--- config.mk ---
export PLATFORM = asap7
export DESIGN_NAME = readout_deserializer
export DESIGN_NICKNAME = d
export VERILOG_FILES = /design/src/rtl/readout_deserializer.sv
export SDC_FILE = /design/constraint.sdc
export NUM_CORES = 1
export LEC_CHECK = 0
export BUFFER_PORTS_ARGS = -buffer_cell BUFx4_ASAP7_75t_R
export CAP_MARGIN = 5
export CELL_PAD_IN_SITES_DETAIL_PLACEMENT = 0
export CELL_PAD_IN_SITES_GLOBAL_PLACEMENT = 1
export CORE_AREA = 0.8 0.8 7.9 8.8
export CORNER = WC
export CTS_CLUSTER_DIAMETER = 50
export DETAILED_ROUTE_END_ITERATION = 10
export DIE_AREA = 0 0 8.7 9.6
export GPL_TIMING_DRIVEN = 0
export PLACE_DENSITY = 0.93
export SLEW_MARGIN = 10
export SYNTH_ARGS = -nofsm -noshare
export SYNTH_HDL_FRONTEND = slang
export SYNTH_SLANG_ARGS = --single-unit
--- constraint.sdc ---
# times in ps, capacitances in fF
create_clock -name SPI_CLK -period 710 [get_ports SPI_CLK]
set_clock_uncertainty 15 [all_clocks]
set_input_delay 142 -clock SPI_CLK [delete_from_list [all_inputs] [get_ports SPI_CLK]]
set_output_delay 142 -clock SPI_CLK [all_outputs]
set_load 0.5 [all_outputs]
--- src/rtl/readout_deserializer.sv ---
// Readout deserializer: loads each channel register, shifts it in MSB first and hands it on over a valid/ready handshake.
// Optional RDO_SKIP_UNUSED_EN: word 0 (trigger_cnt) sets the last register index, so unused timestamps are skipped.
module readout_deserializer (
  input  logic       SPI_CLK,
  input  logic       RSTB,
  input  logic       READOUT_REQ,
  input  logic       CNT_SER,
  output logic       INST_READOUT,
  output logic [2:0] SELECT_REG,
  output logic [9:0] WORD_DATA,
  output logic [2:0] WORD_ADDR,
  output logic       WORD_VALID,
  input  logic       WORD_READY,
  output logic       BUSY,
  output logic       DONE
);

  localparam logic [2:0] LAST_REG  = 3'd5;
  localparam logic [3:0] LAST_BIT  = 4'd9;

  typedef enum logic [2:0] {
    IDLE,
    LOAD,
    SHIFT,
    PUSH,
    FINISH
  } state_t;

  state_t     state;
  logic [2:0] idx;
  logic [3:0] bit_cnt;
  logic [9:0] shreg;
  logic [9:0] next_word;
  logic [2:0] final_idx;

  assign next_word = {shreg[8:0], CNT_SER};

`ifdef RDO_SKIP_UNUSED_EN
  logic [2:0] last_idx;
  logic [2:0] word0_last;

  // While word 0 is presented, its trigger count decides the last index directly.
  always_comb begin
    // NOTE: every variable gets a default first so no latch is inferred.
    word0_last = WORD_DATA[2:0];
    if (WORD_DATA[2:0] > LAST_REG) word0_last = LAST_REG;
    final_idx = (idx == 3'd0) ? word0_last : last_idx;
  end
`else
  assign final_idx = LAST_REG;
`endif

  // NOTE: sequential state uses non-blocking assignments only, so every register sees pre-edge values.
  always_ff @(posedge SPI_CLK or negedge RSTB) begin
    if (!RSTB) begin
      state        <= IDLE;
      idx          <= 3'd0;
      bit_cnt      <= 4'd0;
      shreg        <= 10'd0;
      INST_READOUT <= 1'b0;
      SELECT_REG   <= 3'd0;
      WORD_DATA    <= 10'd0;
      WORD_ADDR    <= 3'd0;
      WORD_VALID   <= 1'b0;
      BUSY         <= 1'b0;
      DONE         <= 1'b0;
`ifdef RDO_SKIP_UNUSED_EN
      last_idx     <= LAST_REG;
`endif
    end else begin
      case (state)
        IDLE: begin
          if (READOUT_REQ) begin
            state        <= LOAD;
            idx          <= 3'd0;
            SELECT_REG   <= 3'd0;
            INST_READOUT <= 1'b1;
            BUSY         <= 1'b1;
          end
        end

        LOAD: begin
          INST_READOUT <= 1'b0;
          bit_cnt      <= 4'd0;
          state        <= SHIFT;
        end

        SHIFT: begin
          shreg   <= next_word;
          bit_cnt <= bit_cnt + 4'd1;
          if (bit_cnt == LAST_BIT) begin
            WORD_DATA  <= next_word;
            WORD_ADDR  <= idx;
            WORD_VALID <= 1'b1;
            state      <= PUSH;
          end
        end

        PUSH: begin
          // Word and address are held untouched until the handshake completes.
          if (WORD_READY) begin
            WORD_VALID <= 1'b0;
`ifdef RDO_SKIP_UNUSED_EN
            if (idx == 3'd0) last_idx <= final_idx;
`endif
            if (idx == final_idx) begin
              DONE  <= 1'b1;
              BUSY  <= 1'b0;
              state <= FINISH;
            end else begin
              idx          <= idx + 3'd1;
              SELECT_REG   <= idx + 3'd1;
              INST_READOUT <= 1'b1;
              state        <= LOAD;
            end
          end
        end

        FINISH: begin
          // Requests arriving here are dropped, not queued.
          DONE       <= 1'b0;
          SELECT_REG <= 3'd0;
          idx        <= 3'd0;
          state      <= IDLE;
        end

        default: state <= IDLE;
      endcase
    end
  end

endmodule
After elaboration in Yosys (flattened, before gate mapping)
Cells that the tools add are included.
- register bits after elaboration: 36
- latch bits: 0
- RAM bits: 0
- memory bits (read-only): 0
- input port bits: 5
- output and inout port bits: 20
- logic and storage cells: 60
- memories kept: 0
- $add $sub $neg: 2
- multiply operators: 0
- div/mod/pow operators: 0
- $lt $le $gt $ge: 0
- eq/ne operators: 11
- shifts and indexed selects: 0
- multiplexer cells: 23
- bitwise gates (word level): 0
- reduce and logical (&&, ||, !) cells: 14
- operator list (operator ; number):
    $mux 3 ; 7
    $pmux 3 s4 ; 1
    $reduce_and 4->1 ; 3
    $ne 2x2->1 const B ; 5
    $mux 1 ; 9
    $pmux 3 s3 ; 1
    $reduce_and 3->1 ; 3
    $pmux 4 s2 ; 1
    $reduce_bool 2->1 ; 4
    $eq 3x2->1 const B ; 2
    $eq 3x3->1 const B ; 2
    $pmux 1 s2 ; 3
    $reduce_bool 3->1 ; 2
    $add 4x1->4 const B ; 1
    $eq 4x4->1 const B ; 1
    $add 3x1->3 const B ; 1
    $eq 3x1->1 const B ; 1
    $logic_not 3->1 ; 1
    $pmux 1 s3 ; 1
    $reduce_and 2->1 ; 1

Logic depth before layout (Yosys ltp)
Gate-level depths: netlist of run 1.
- depth after elaboration: 4
- gate-level depth with buffers: 6
- gate-level depth less buffers: 4

Worst setup path before layout of run 1
No wires, ideal clock.
- path type: reg2reg
- start: register bit_cnt[0]
- end: register WORD_ADDR[2]
- library setup time: 34.1 ps
- arrival time: 308.2 ps
- required time: 660.9 ps
- setup slack: 352.7 ps
- stages on the path, launching flop included: 6
- buffers on the path: 1
- clock period less this slack: 357.3 ps
- cell sequence: DFFASRHQNx1 > INVx3 > AND4x2 > BUFx3 > AO21x1 > OA21x2
- longest elaborated chain between the ends: 2
- ends and longest elaborated chain (item ; RTL line ; source):
    from (decl) ; 31 ; logic [3:0] bit_cnt;
    from (signal assigned) ; 90 ; bit_cnt <= bit_cnt + 4'd1;
    $eq 4x4->1 ; 91 ; if (bit_cnt == LAST_BIT) begin
    $reduce_and 2->1 (no line) ; -- ;
    to (signal assigned) ; 93 ; WORD_ADDR <= idx;
    to (decl) ; 11 ; output logic [2:0] WORD_ADDR,
No other way between the ends.
A chain may end at the register's enable or synchronous reset.

==> flow_metrics.env, run 1 <==
export IMPL_run_status="complete, no violations"
export IMPL_post_route_cells_drive_above_1_share_pct=32.0
export IMPL_total_congestion_overflow=0
export IMPL_drt_antenna_violating_nets=0
export IMPL_cts_tree="built"
export IMPL_buffer_ports_inserted=24
export IMPL_route_vias_total=1742
export IMPL_synth_cell_types=35
export IMPL_dpl_instance_area_um2=32.8
export IMPL_power_per_cell_area_nw_per_um2=7380
export IMPL_crit_path_cell_chain="INVx1 -> BUFx4"
export IMPL_syn2layout_area_growth_pct=24.4
export IMPL_worstPathArrival_ps=307
export IMPL_post_route_setup_tns_ps=0
export IMPL_post_synth_inst_count=177
export IMPL_finalMaxSlewViolations=0
export IMPL_swShare_pct=35.7
export IMPL_synth_cells_most_frequent="DFFASRHQNx1, INVx1, AND3x1, AOI21x1, AND2x2"
export IMPL_diodes=0
export IMPL_rows=29
export IMPL_drt_wirelength_per_cell_um=1.36
export IMPL_combPwrFrac_pct=50.3
export IMPL_clk_latency_ps=78
export IMPL_avgViaCountPerCell=5.77
export IMPL_path_class="reg2out"
export IMPL_cts_path_max_buffers=2
export IMPL_dieArea_um2=83.5
export IMPL_die_h_um=9.60
export IMPL_cts_repair_resize_count=0
export IMPL_synth_top_area_cell="DFFASRHQNx1"
export IMPL_cts_setup_buffers=0
export IMPL_cts_sink_count=36
export IMPL_peak_per_stage_delay_on_the_critical_path_ps=128
export IMPL_layout_min_cycle_time_ps=464
export IMPL_synthTopCellsByArea="DFFASRHQNx1, AOI21x1, AND3x1"
export IMPL_layout_filler_cells=298
export IMPL_total_clock_buffers_created_by_cts=5
export IMPL_syn_area_per_cell_um2=0.153
export IMPL_max_slew_margin_pct=57.0
export IMPL_cellInternalPower_uw=160
export IMPL_fraction_of_synthesized_cell_area_taken_by_the_top_area_cell_type_pct=50.3
export IMPL_detailedPlacementHpwl_um=307
export IMPL_dominantRegCellSynth="DFFASRHQNx1"
export IMPL_final_core_util_pct=60.9
export IMPL_syn_cell_area_um2=27.1
export IMPL_ys_warn_count=1
export IMPL_finalCritPeriodShare_pct=65.3
export IMPL_cts_htree_levels=2
export IMPL_drt_drc_violations_left=0
export IMPL_total_switching_power_uw=88.8
export IMPL_wl_um=412
export IMPL_dp_slack_ps=310
export IMPL_critical_path_startpoint_type="register"
export IMPL_synthMostInstantiatedCell="DFFASRHQNx1"
export IMPL_seqPwrFrac_pct=36.2
export IMPL_via_count_of_the_first_global_routing_pass=1689
export IMPL_clk_pin_slew_ps=52
export IMPL_final_hold_vios=0
export IMPL_cap_viol_max_count=0
export IMPL_worstPathMaxFanout=6
export IMPL_nets=248
export IMPL_synth_yosys_seq_area_share_pct=50.3
export IMPL_clock_power_share_pct=13.5
export IMPL_min_path_type="in2async"
export IMPL_power_static_leakage_uw=0.363
export IMPL_core_area_um2=55.4
export IMPL_globalplace_congestion=0.528
export IMPL_worst_ir_drop_vdd_uv=1610
export IMPL_globalRouteTotalUtil_pct=6.81
export IMPL_critical_path_endpoint_type="primary output"
export IMPL_grt_pass1_wl_um=732
export IMPL_rsz0062_at_grt="no"
export IMPL_seq_area_um2=13.6
export IMPL_multi_input_comb_area_um2=11.3
export IMPL_ys_async_sr_fraction_pct=100
export IMPL_post_cts_hold_buffer_count=0
export IMPL_post_layout_total_power_uw=249
export IMPL_start_util_pct=49.0
export IMPL_drt_first_iter_violations=19
export IMPL_io_pins=25
export IMPL_max_freq_mhz=2160
export IMPL_detailedRoute_firstPassIterationCount=2
export IMPL_yosys_reg_bits=36
export IMPL_setup_viol_count_final=0
export IMPL_crit_path_top_delay_cell="DFFASRHQNx1"
export IMPL_maximum_number_of_pins_on_one_net_before_global_route_repair=37
export IMPL_setup_slack_ps=246
export IMPL_clk_root_buffer_cell="BUFx2"
export IMPL_tightestPinTransition_ps=138
export IMPL_stdcell_area_um2=33.7
export IMPL_die_width_um=8.70
export IMPL_worst_ep_required_time_ps=553
## sequential cells by signal, indices dropped and copies added (netlist names)
signal / count
shreg: 9
BUSY: 1
INST_READOUT: 1
state: 3
DONE: 1
WORD_VALID: 1
WORD_ADDR: 3
idx: 3
bit_cnt: 4
WORD_DATA: 10
## cells by family after synthesis
kind of cell              count (synthesis)  synth area share, %
AOI/OAI and AO/OA                        50                 21.8
xor gates and xnor gates                  2                 1.18
buffers and inverters                    34                 7.85
DFF                                      36                 50.3
other                                     1                0.161
and+or+nand+nor                          54                 18.7
## cell usage in the layout (no fill, tap or decap), drive strengths merged
cell	count
BUF	40
DFFASRHQN	36
TIEHI	36
INV	26
AOI21	18
AND3	18
AND2	13
OA21	10
NAND2	8
AO21	7
NOR2	6
OR3	4
OAI21	3
OAI22	3
AND5	2
AO22	2
AND4	2
OR2	1
AO32	1
AOI22	1
AO221	1
AOI211	1
AO222	1
XOR2	1
XNOR2	1
AO211	1
OA22	1
## final timing paths
path	startpoint	end	slack (ps)	cells past startpoint
max in group asynchronous	RSTB	WORD_ADDR[0]$_DFFE_PN0P_	569	1
min in group SPI_CLK	shreg[8]$_DFFE_PN0P_	shreg[8]$_DFFE_PN0P_	67	1
worst max register to register	bit_cnt[0]$_DFFE_PN0P_	WORD_ADDR[2]$_DFFE_PN0P_	326	5
worst min-delay path	RSTB	state[1]$_DFFE_PN0P_	65	1
worst min register to register	shreg[8]$_DFFE_PN0P_	shreg[8]$_DFFE_PN0P_	67	1
worst max-delay path	idx[1]$_DFFE_PN0P_	SELECT_REG[1]	246	2
## routing by layer
layer  up-vias  GRT usage (%)  routed length (µm)
M7           -              0                   0
M6           0              0                   0
M5           0           2.37                  12
M4          17           2.55                  30
M3          73           14.2                 211
M2         963           14.1                 157
M1         689              -                   -
## area by class of cell
type / instances / share of cell area, %
buffer: 8 / 2.72
clock buffer: 8 / 2.81
inverter: 26 / 3.59
multi-input combinational: 106 / 33.5
sequential: 36 / 40.4
tap: 58 / 5.01
tie: 36 / 4.67
timing repair buffer: 24 / 7.26
## power by group through the flow
| stage | registers, µW | clock network [µW] | logic [µW] |
|---|---|---|---|
| after global placement | 91.4 | 0 | 125 |
| final | 90.1 | 33.7 | 125 |
| after detailed placement | 91.8 | 0 | 126 |
| after CTS | 90.3 | 34.3 | 126 |
| after global routing | 91.9 | 35.9 | 133 |
| after floorplan | 89.7 | 0 | 96.8 |
## critical path, delay by kind of cell, from the launching register on
family | cells | cell delay (ps)
flops | 1 | 128
buf+inv | 2 | 100
## through the flow
step / instances / hold slack [ps]
floorplan: 212 / 64.2
global placement: 294 / 68.3
detailed placement: 294 / 68.7
CTS: 302 / 66.1
global route: 302 / 62.6
finish: 302 / 65.1
(Power assumes the default switching activity.)
==> run 2: changes to the inputs <==
--- a/config.mk
+++ b/config.mk
@@ -9,13 +9,13 @@
 export CAP_MARGIN = 5
 export CELL_PAD_IN_SITES_DETAIL_PLACEMENT = 0
 export CELL_PAD_IN_SITES_GLOBAL_PLACEMENT = 1
-export CORE_AREA = 0.8 0.8 7.9 8.8
+export CORE_AREA = 0.8 0.8 8.2 9.1
 export CORNER = WC
 export CTS_CLUSTER_DIAMETER = 50
 export DETAILED_ROUTE_END_ITERATION = 10
-export DIE_AREA = 0 0 8.7 9.6
+export DIE_AREA = 0 0 9 9.9
 export GPL_TIMING_DRIVEN = 0
-export PLACE_DENSITY = 0.93
+export PLACE_DENSITY = 0.88
 export SLEW_MARGIN = 10
 export SYNTH_ARGS = -nofsm -noshare
 export SYNTH_HDL_FRONTEND = slang
==> constraint.sdc (replaced) <==
# times in ps, capacitances in fF
create_clock -name SPI_CLK -period 466 [get_ports SPI_CLK]
set_clock_uncertainty 15 [all_clocks]
set_input_delay 93.2 -clock SPI_CLK [delete_from_list [all_inputs] [get_ports SPI_CLK]]
set_output_delay 93.2 -clock SPI_CLK [all_outputs]
set_load 0.5 [all_outputs]
==> flow_metrics.env, run 2 (synthesis results as in run 1) <==
export IMPL_worst_ep_required_time_ps=358
export IMPL_finalCritPeriodShare_pct=89.7
export IMPL_largest_register_ff_count=10
export IMPL_core_area_um2=59.5
export IMPL_cts_htree_levels=2
export IMPL_m3_track_demand_over_resource_pct=13.9
export IMPL_globalRouteTotalUtil_pct=6.72
export IMPL_die_h_um=9.90
export IMPL_drt_antenna_violating_nets=0
export IMPL_cts_setup_buffers=0
export IMPL_worst_ir_drop_vdd_uv=2700
export IMPL_worstPathArrival_ps=310
export IMPL_detailedPlacementHpwl_um=319
export IMPL_total_congestion_overflow=0
export IMPL_drt_wirelength_per_cell_um=1.45
export IMPL_largestRegisters="WORD_DATA x10, shreg x9, bit_cnt x4"
export IMPL_dieArea_um2=89.1
export IMPL_run_status="complete, no violations"
export IMPL_finalMaxSlewViolations=0
export IMPL_final_core_util_pct=56.3
export IMPL_clk_latency_ps=77
export IMPL_maximum_number_of_pins_on_one_net_before_global_route_repair=37
export IMPL_path_class="reg2out"
export IMPL_drt_drc_violations_left=0
export IMPL_critical_register_to_register_path_endpoint="WORD_ADDR[2]$_DFFE_PN0P_"
export IMPL_critical_path_endpoint_type="primary output"
export IMPL_max_slew_margin_pct=60.0
export IMPL_r2r_worst_path_cells=5
export IMPL_post_route_cells_drive_above_1_share_pct=31.7
export IMPL_global_route_peak_usage_layer="M2"
export IMPL_regMostFlops="WORD_DATA"
export IMPL_cap_viol_max_count=0
export IMPL_cts_repair_resize_count=0
export IMPL_clk_pin_slew_ps=51
export IMPL_total_clock_buffers_created_by_cts=5
export IMPL_globalplace_congestion=0.529
export IMPL_detailedRoute_firstPassIterationCount=4
export IMPL_grtUsagem2_pct=14.4
export IMPL_clk_root_buffer_cell="BUFx2"
export IMPL_min_path_type="in2async"
export IMPL_regToRegSetupSlack_ps=82
export IMPL_rows=30
export IMPL_most_common_layout_cells="DFFASRHQNx1, TIEHIx1, BUFx4"
export IMPL_critical_path_startpoint_type="register"
export IMPL_rsz0062_at_grt="no"
export IMPL_setup_viol_count_final=0
export IMPL_gr_usage_m4_pct=2.61
export IMPL_route_vias_total=1760
export IMPL_avgViaCountPerCell=5.81
export IMPL_io_pins=25
export IMPL_cts_sink_count=36
export IMPL_syn2layout_area_growth_pct=23.5
export IMPL_post_cts_hold_buffer_count=0
export IMPL_power_static_leakage_uw=0.356
export IMPL_diodes=0
export IMPL_final_hold_vios=0
export IMPL_grt_pass1_wl_um=756
export IMPL_die_width_um=9
export IMPL_worst_r2r_startpoint="bit_cnt[0]$_DFFE_PN0P_"
export IMPL_nets=248
export IMPL_cts_path_max_buffers=2
export IMPL_tightestPinTransition_ps=128
export IMPL_drt_first_iter_violations=29
export IMPL_wl_um=438
export IMPL_start_util_pct=45.6
export IMPL_max_freq_mhz=2390
export IMPL_buffer_ports_inserted=24
export IMPL_power_per_cell_area_nw_per_um2=11000
export IMPL_cts_tree="built"
export IMPL_layout_min_cycle_time_ps=418
export IMPL_worstPathMaxFanout=6
export IMPL_via_count_of_the_first_global_routing_pass=1632
export IMPL_post_route_setup_tns_ps=0
==> run 2: cell types whose count changed in the layout (fill, tap and decap cells not counted) <==
cell	delta
BUFx10	-1
BUFx2	+1
BUFx8	-1
==> run 2: final cells by class <==
class                      instances  area [µm²]
fill                             304        26.0
tap                               60        1.75
tie                               36        1.57
sequential                        36        13.6
timing repair buffer              24        2.45
clock buffer                       7       0.642
inverter                          26        1.21
multi-input combinational        106        11.3
buffer                             8       0.919
==> run 2: stage by stage <==
step           std cells  hold WS [ps]  worst slack (ps)  total power (µW)  area [µm²]
6_report             303          17.3              48.2               368        33.5
5_1_grt              303          13.9              36.3               385        33.5
4_1_cts              303          17.9              50.4               371        33.5
3_5_place_dp         296          69.6              89.0               332        32.8
3_3_place_gp         296          67.6              89.9               330        32.8
2_1_floorplan        212          50.0               109               284        28.6
==> run 2: where the power goes <==
part           leakage (µW)  internal (µW)  switching (µW)
Sequential           0.0827            111            26.3
Combinational         0.263            105            86.8
Clock               0.00990           17.2            22.3
Total                 0.356            233             135
==> run 2: worst max-delay path: stages, from the launching register on <==
cell         delay, ps
DFFASRHQNx1        132
INVx1               51
BUFx4               49
==> run 2: metal layers <==
| metal | vias up | wire, µm |
|---|---|---|
| M1 | 688 | - |
| M2 | 980 | 158 |
| M3 | 74 | 232 |
| M4 | 18 | 36 |
| M5 | 0 | 11 |
| M6 | 0 | 0 |
| M7 | - | 0 |
==> run 2: worst max path at each step <==
stage	from	to	slack, ps
CTS	idx[1]$_DFFE_PN0P_	SELECT_REG[1]	50
detailed placement	bit_cnt[0]$_DFFE_PN0P_	WORD_ADDR[2]$_DFFE_PN0P_	89
global placement	bit_cnt[0]$_DFFE_PN0P_	WORD_ADDR[2]$_DFFE_PN0P_	90
floorplan	bit_cnt[0]$_DFFE_PN0P_	WORD_ADDR[2]$_DFFE_PN0P_	109
finish	idx[1]$_DFFE_PN0P_	SELECT_REG[1]	48
global route	idx[1]$_DFFE_PN0P_	SELECT_REG[1]	36
==> run 3: changes to the inputs <==
--- a/config.mk
+++ b/config.mk
@@ -16,6 +16,7 @@
 export DIE_AREA = 0 0 9 9.9
 export GPL_TIMING_DRIVEN = 0
 export PLACE_DENSITY = 0.88
+export RECOVER_POWER = 25
 export SLEW_MARGIN = 10
 export SYNTH_ARGS = -nofsm -noshare
 export SYNTH_HDL_FRONTEND = slang
==> flow_metrics.env, run 3 (synthesis results as in run 1) <==
export IMPL_run_status="complete, no violations"
export IMPL_drt_drc_violations_left=0
export IMPL_post_route_cells_drive_above_1_share_pct=31.7
export IMPL_post_cts_hold_buffer_count=0
export IMPL_critical_path_endpoint_type="primary output"
export IMPL_finalMaxSlewViolations=0
export IMPL_grtUsagem2_pct=14.4
export IMPL_drt_antenna_violating_nets=0
export IMPL_cts_setup_buffers=0
export IMPL_cts_path_max_buffers=2
export IMPL_dp_cells=296
export IMPL_setup_viol_count_final=0
export IMPL_max_freq_mhz=2390
export IMPL_min_path_type="in2reg"
export IMPL_buffer_ports_inserted=24
export IMPL_critical_path_n_buffers_inverters=2
export IMPL_nets=248
export IMPL_cts_htree_levels=2
export IMPL_dpl_instance_area_um2=32.8
export IMPL_seqPwrFrac_pct=37.3
export IMPL_total_switching_power_uw=135
export IMPL_io_pins=25
export IMPL_final_hold_worst_slack_ps=36.5
export IMPL_swShare_pct=36.7
export IMPL_detailedRoute_firstPassIterationCount=4
export IMPL_crit_path_top_delay_cell="DFFASRHQNx1"
export IMPL_peak_per_stage_delay_on_the_critical_path_ps=132
export IMPL_drt_wirelength_per_cell_um=1.45
export IMPL_detailedPlacementHpwl_um=319
export IMPL_cp_top_family="flip-flops"
export IMPL_stdcell_area_um2=33.5
export IMPL_m4RoutedLength_um=36
export IMPL_worstPathMaxFanout=6
export IMPL_cap_viol_max_count=0
export IMPL_power_per_cell_area_nw_per_um2=11000
export IMPL_die_width_um=9
export IMPL_syn2layout_area_growth_pct=23.4
export IMPL_start_util_pct=45.6
export IMPL_most_common_layout_cells="DFFASRHQNx1, TIEHIx1, BUFx4"
export IMPL_clock_power_share_pct=10.7
export IMPL_path_class="reg2out"
export IMPL_wl_um=438
export IMPL_globalRouteTotalUtil_pct=6.72
export IMPL_dieArea_um2=89.1
export IMPL_global_route_peak_usage_layer="M2"
export IMPL_post_layout_total_power_uw=368
export IMPL_combPwrFrac_pct=52.0
export IMPL_finalCritPeriodShare_pct=89.7
export IMPL_via_count_of_the_first_global_routing_pass=1632
export IMPL_drt_first_iter_violations=29
export IMPL_worst_ir_drop_vdd_uv=2700
export IMPL_tightestPinTransition_ps=239
export IMPL_rsz0062_at_grt="no"
export IMPL_crit_path_cell_chain="INVx1 -> BUFx4"
export IMPL_diodes=0
export IMPL_multi_input_comb_area_um2=11.3
export IMPL_maximum_number_of_pins_on_one_net_before_global_route_repair=37
export IMPL_cts_sink_count=36
export IMPL_rows=30
export IMPL_avgViaCountPerCell=5.81
export IMPL_final_cell_count_no_fill=303
export IMPL_route_vias_total=1760
export IMPL_grt_pass1_wl_um=756
export IMPL_die_h_um=9.90
export IMPL_clk_pin_slew_ps=51
export IMPL_cts_repair_resize_count=0
export IMPL_m3_track_demand_over_resource_pct=13.9
export IMPL_gr_usage_m4_pct=2.61
export IMPL_regMostFlops="WORD_DATA"
export IMPL_total_clock_buffers_created_by_cts=5
export IMPL_clk_root_buffer_cell="BUFx2"
export IMPL_cellInternalPower_uw=233
export IMPL_post_route_setup_tns_ps=0
export IMPL_layout_filler_cells=303
export IMPL_worstPathArrival_ps=310
export IMPL_globalplace_congestion=0.529
export IMPL_largest_register_ff_count=10
export IMPL_layout_min_cycle_time_ps=418
export IMPL_clk_latency_ps=77
export IMPL_final_hold_vios=0
export IMPL_worst_ep_required_time_ps=358
export IMPL_m3_length_um=232
export IMPL_power_static_leakage_uw=0.355
export IMPL_max_slew_margin_pct=25.2
export IMPL_core_area_um2=59.5
export IMPL_largestRegisters="WORD_DATA x10, shreg x9, bit_cnt x4"
export IMPL_seq_area_um2=13.6
export IMPL_total_congestion_overflow=0
export IMPL_wl_m2_um=158
export IMPL_cts_tree="built"
export IMPL_critical_path_startpoint_type="register"
[run 3: cell count changes in the layout (fill, tap and decap cells not counted)]
cell | previous run | this run
BUFx4 | 24 | 23
BUFx2 | 7 | 8
[run 3: final timing paths]
path / start / cells after the start / to / slack [ps]
max in group asynchronous: RSTB / 1 / WORD_ADDR[1]$_DFFE_PN0P_ / 340
worst max register to register: bit_cnt[0]$_DFFE_PN0P_ / 5 / WORD_ADDR[2]$_DFFE_PN0P_ / 82
worst min-delay path: CNT_SER / 2 / shreg[0]$_DFFE_PN0P_ / 36
min in group asynchronous: RSTB / 1 / BUSY$_DFFE_PN0P_ / 42
worst max-delay path: idx[1]$_DFFE_PN0P_ / 2 / SELECT_REG[1] / 48
worst min register to register: WORD_DATA[6]$_DFFE_PN0P_ / 1 / WORD_DATA[6]$_DFFE_PN0P_ / 67
[run 3: layout make-up]
type,count,area share (%)
timing repair buffer,24,7.23
tap,60,5.23
clock buffer,7,1.92
tie,36,4.71
buffer,8,2.75
inverter,26,3.62
multi-input combinational,106,33.8
sequential,36,40.8
[run 3: worst register-to-register path, stage by stage, from the launching register on]
cell and delay, ps:
DFFASRHQNx1 122, INVx3 30, AND4x2 76, BUFx3 52, AO21x1 35, OA21x2 31
[run 3: per-stage QoR]
stage,util (%),setup slack (ps)
detailed placement,55.2,89.0
finish,56.3,48.2
global placement,55.2,89.9
floorplan,-,109
global route,56.3,36.3
CTS,56.3,50.4
[run 3: layer usage]
metal | vias up | part of all wire, %
M1 | 688 | -
M2 | 980 | 36
M3 | 74 | 53
M4 | 18 | 8.2
M5 | 0 | 2.5
M6 | 0 | 0
M7 | - | 0
[run 3: power by group through the flow]
stage          combinational [µW]  clock, µW  sequential, µW
2_1_floorplan                 147          0             137
3_5_place_dp                  192          0             140
4_1_cts                       193       40.3             138
3_3_place_gp                  190          0             139
6_report                      192       39.5             137
5_1_grt                       203       42.7             140
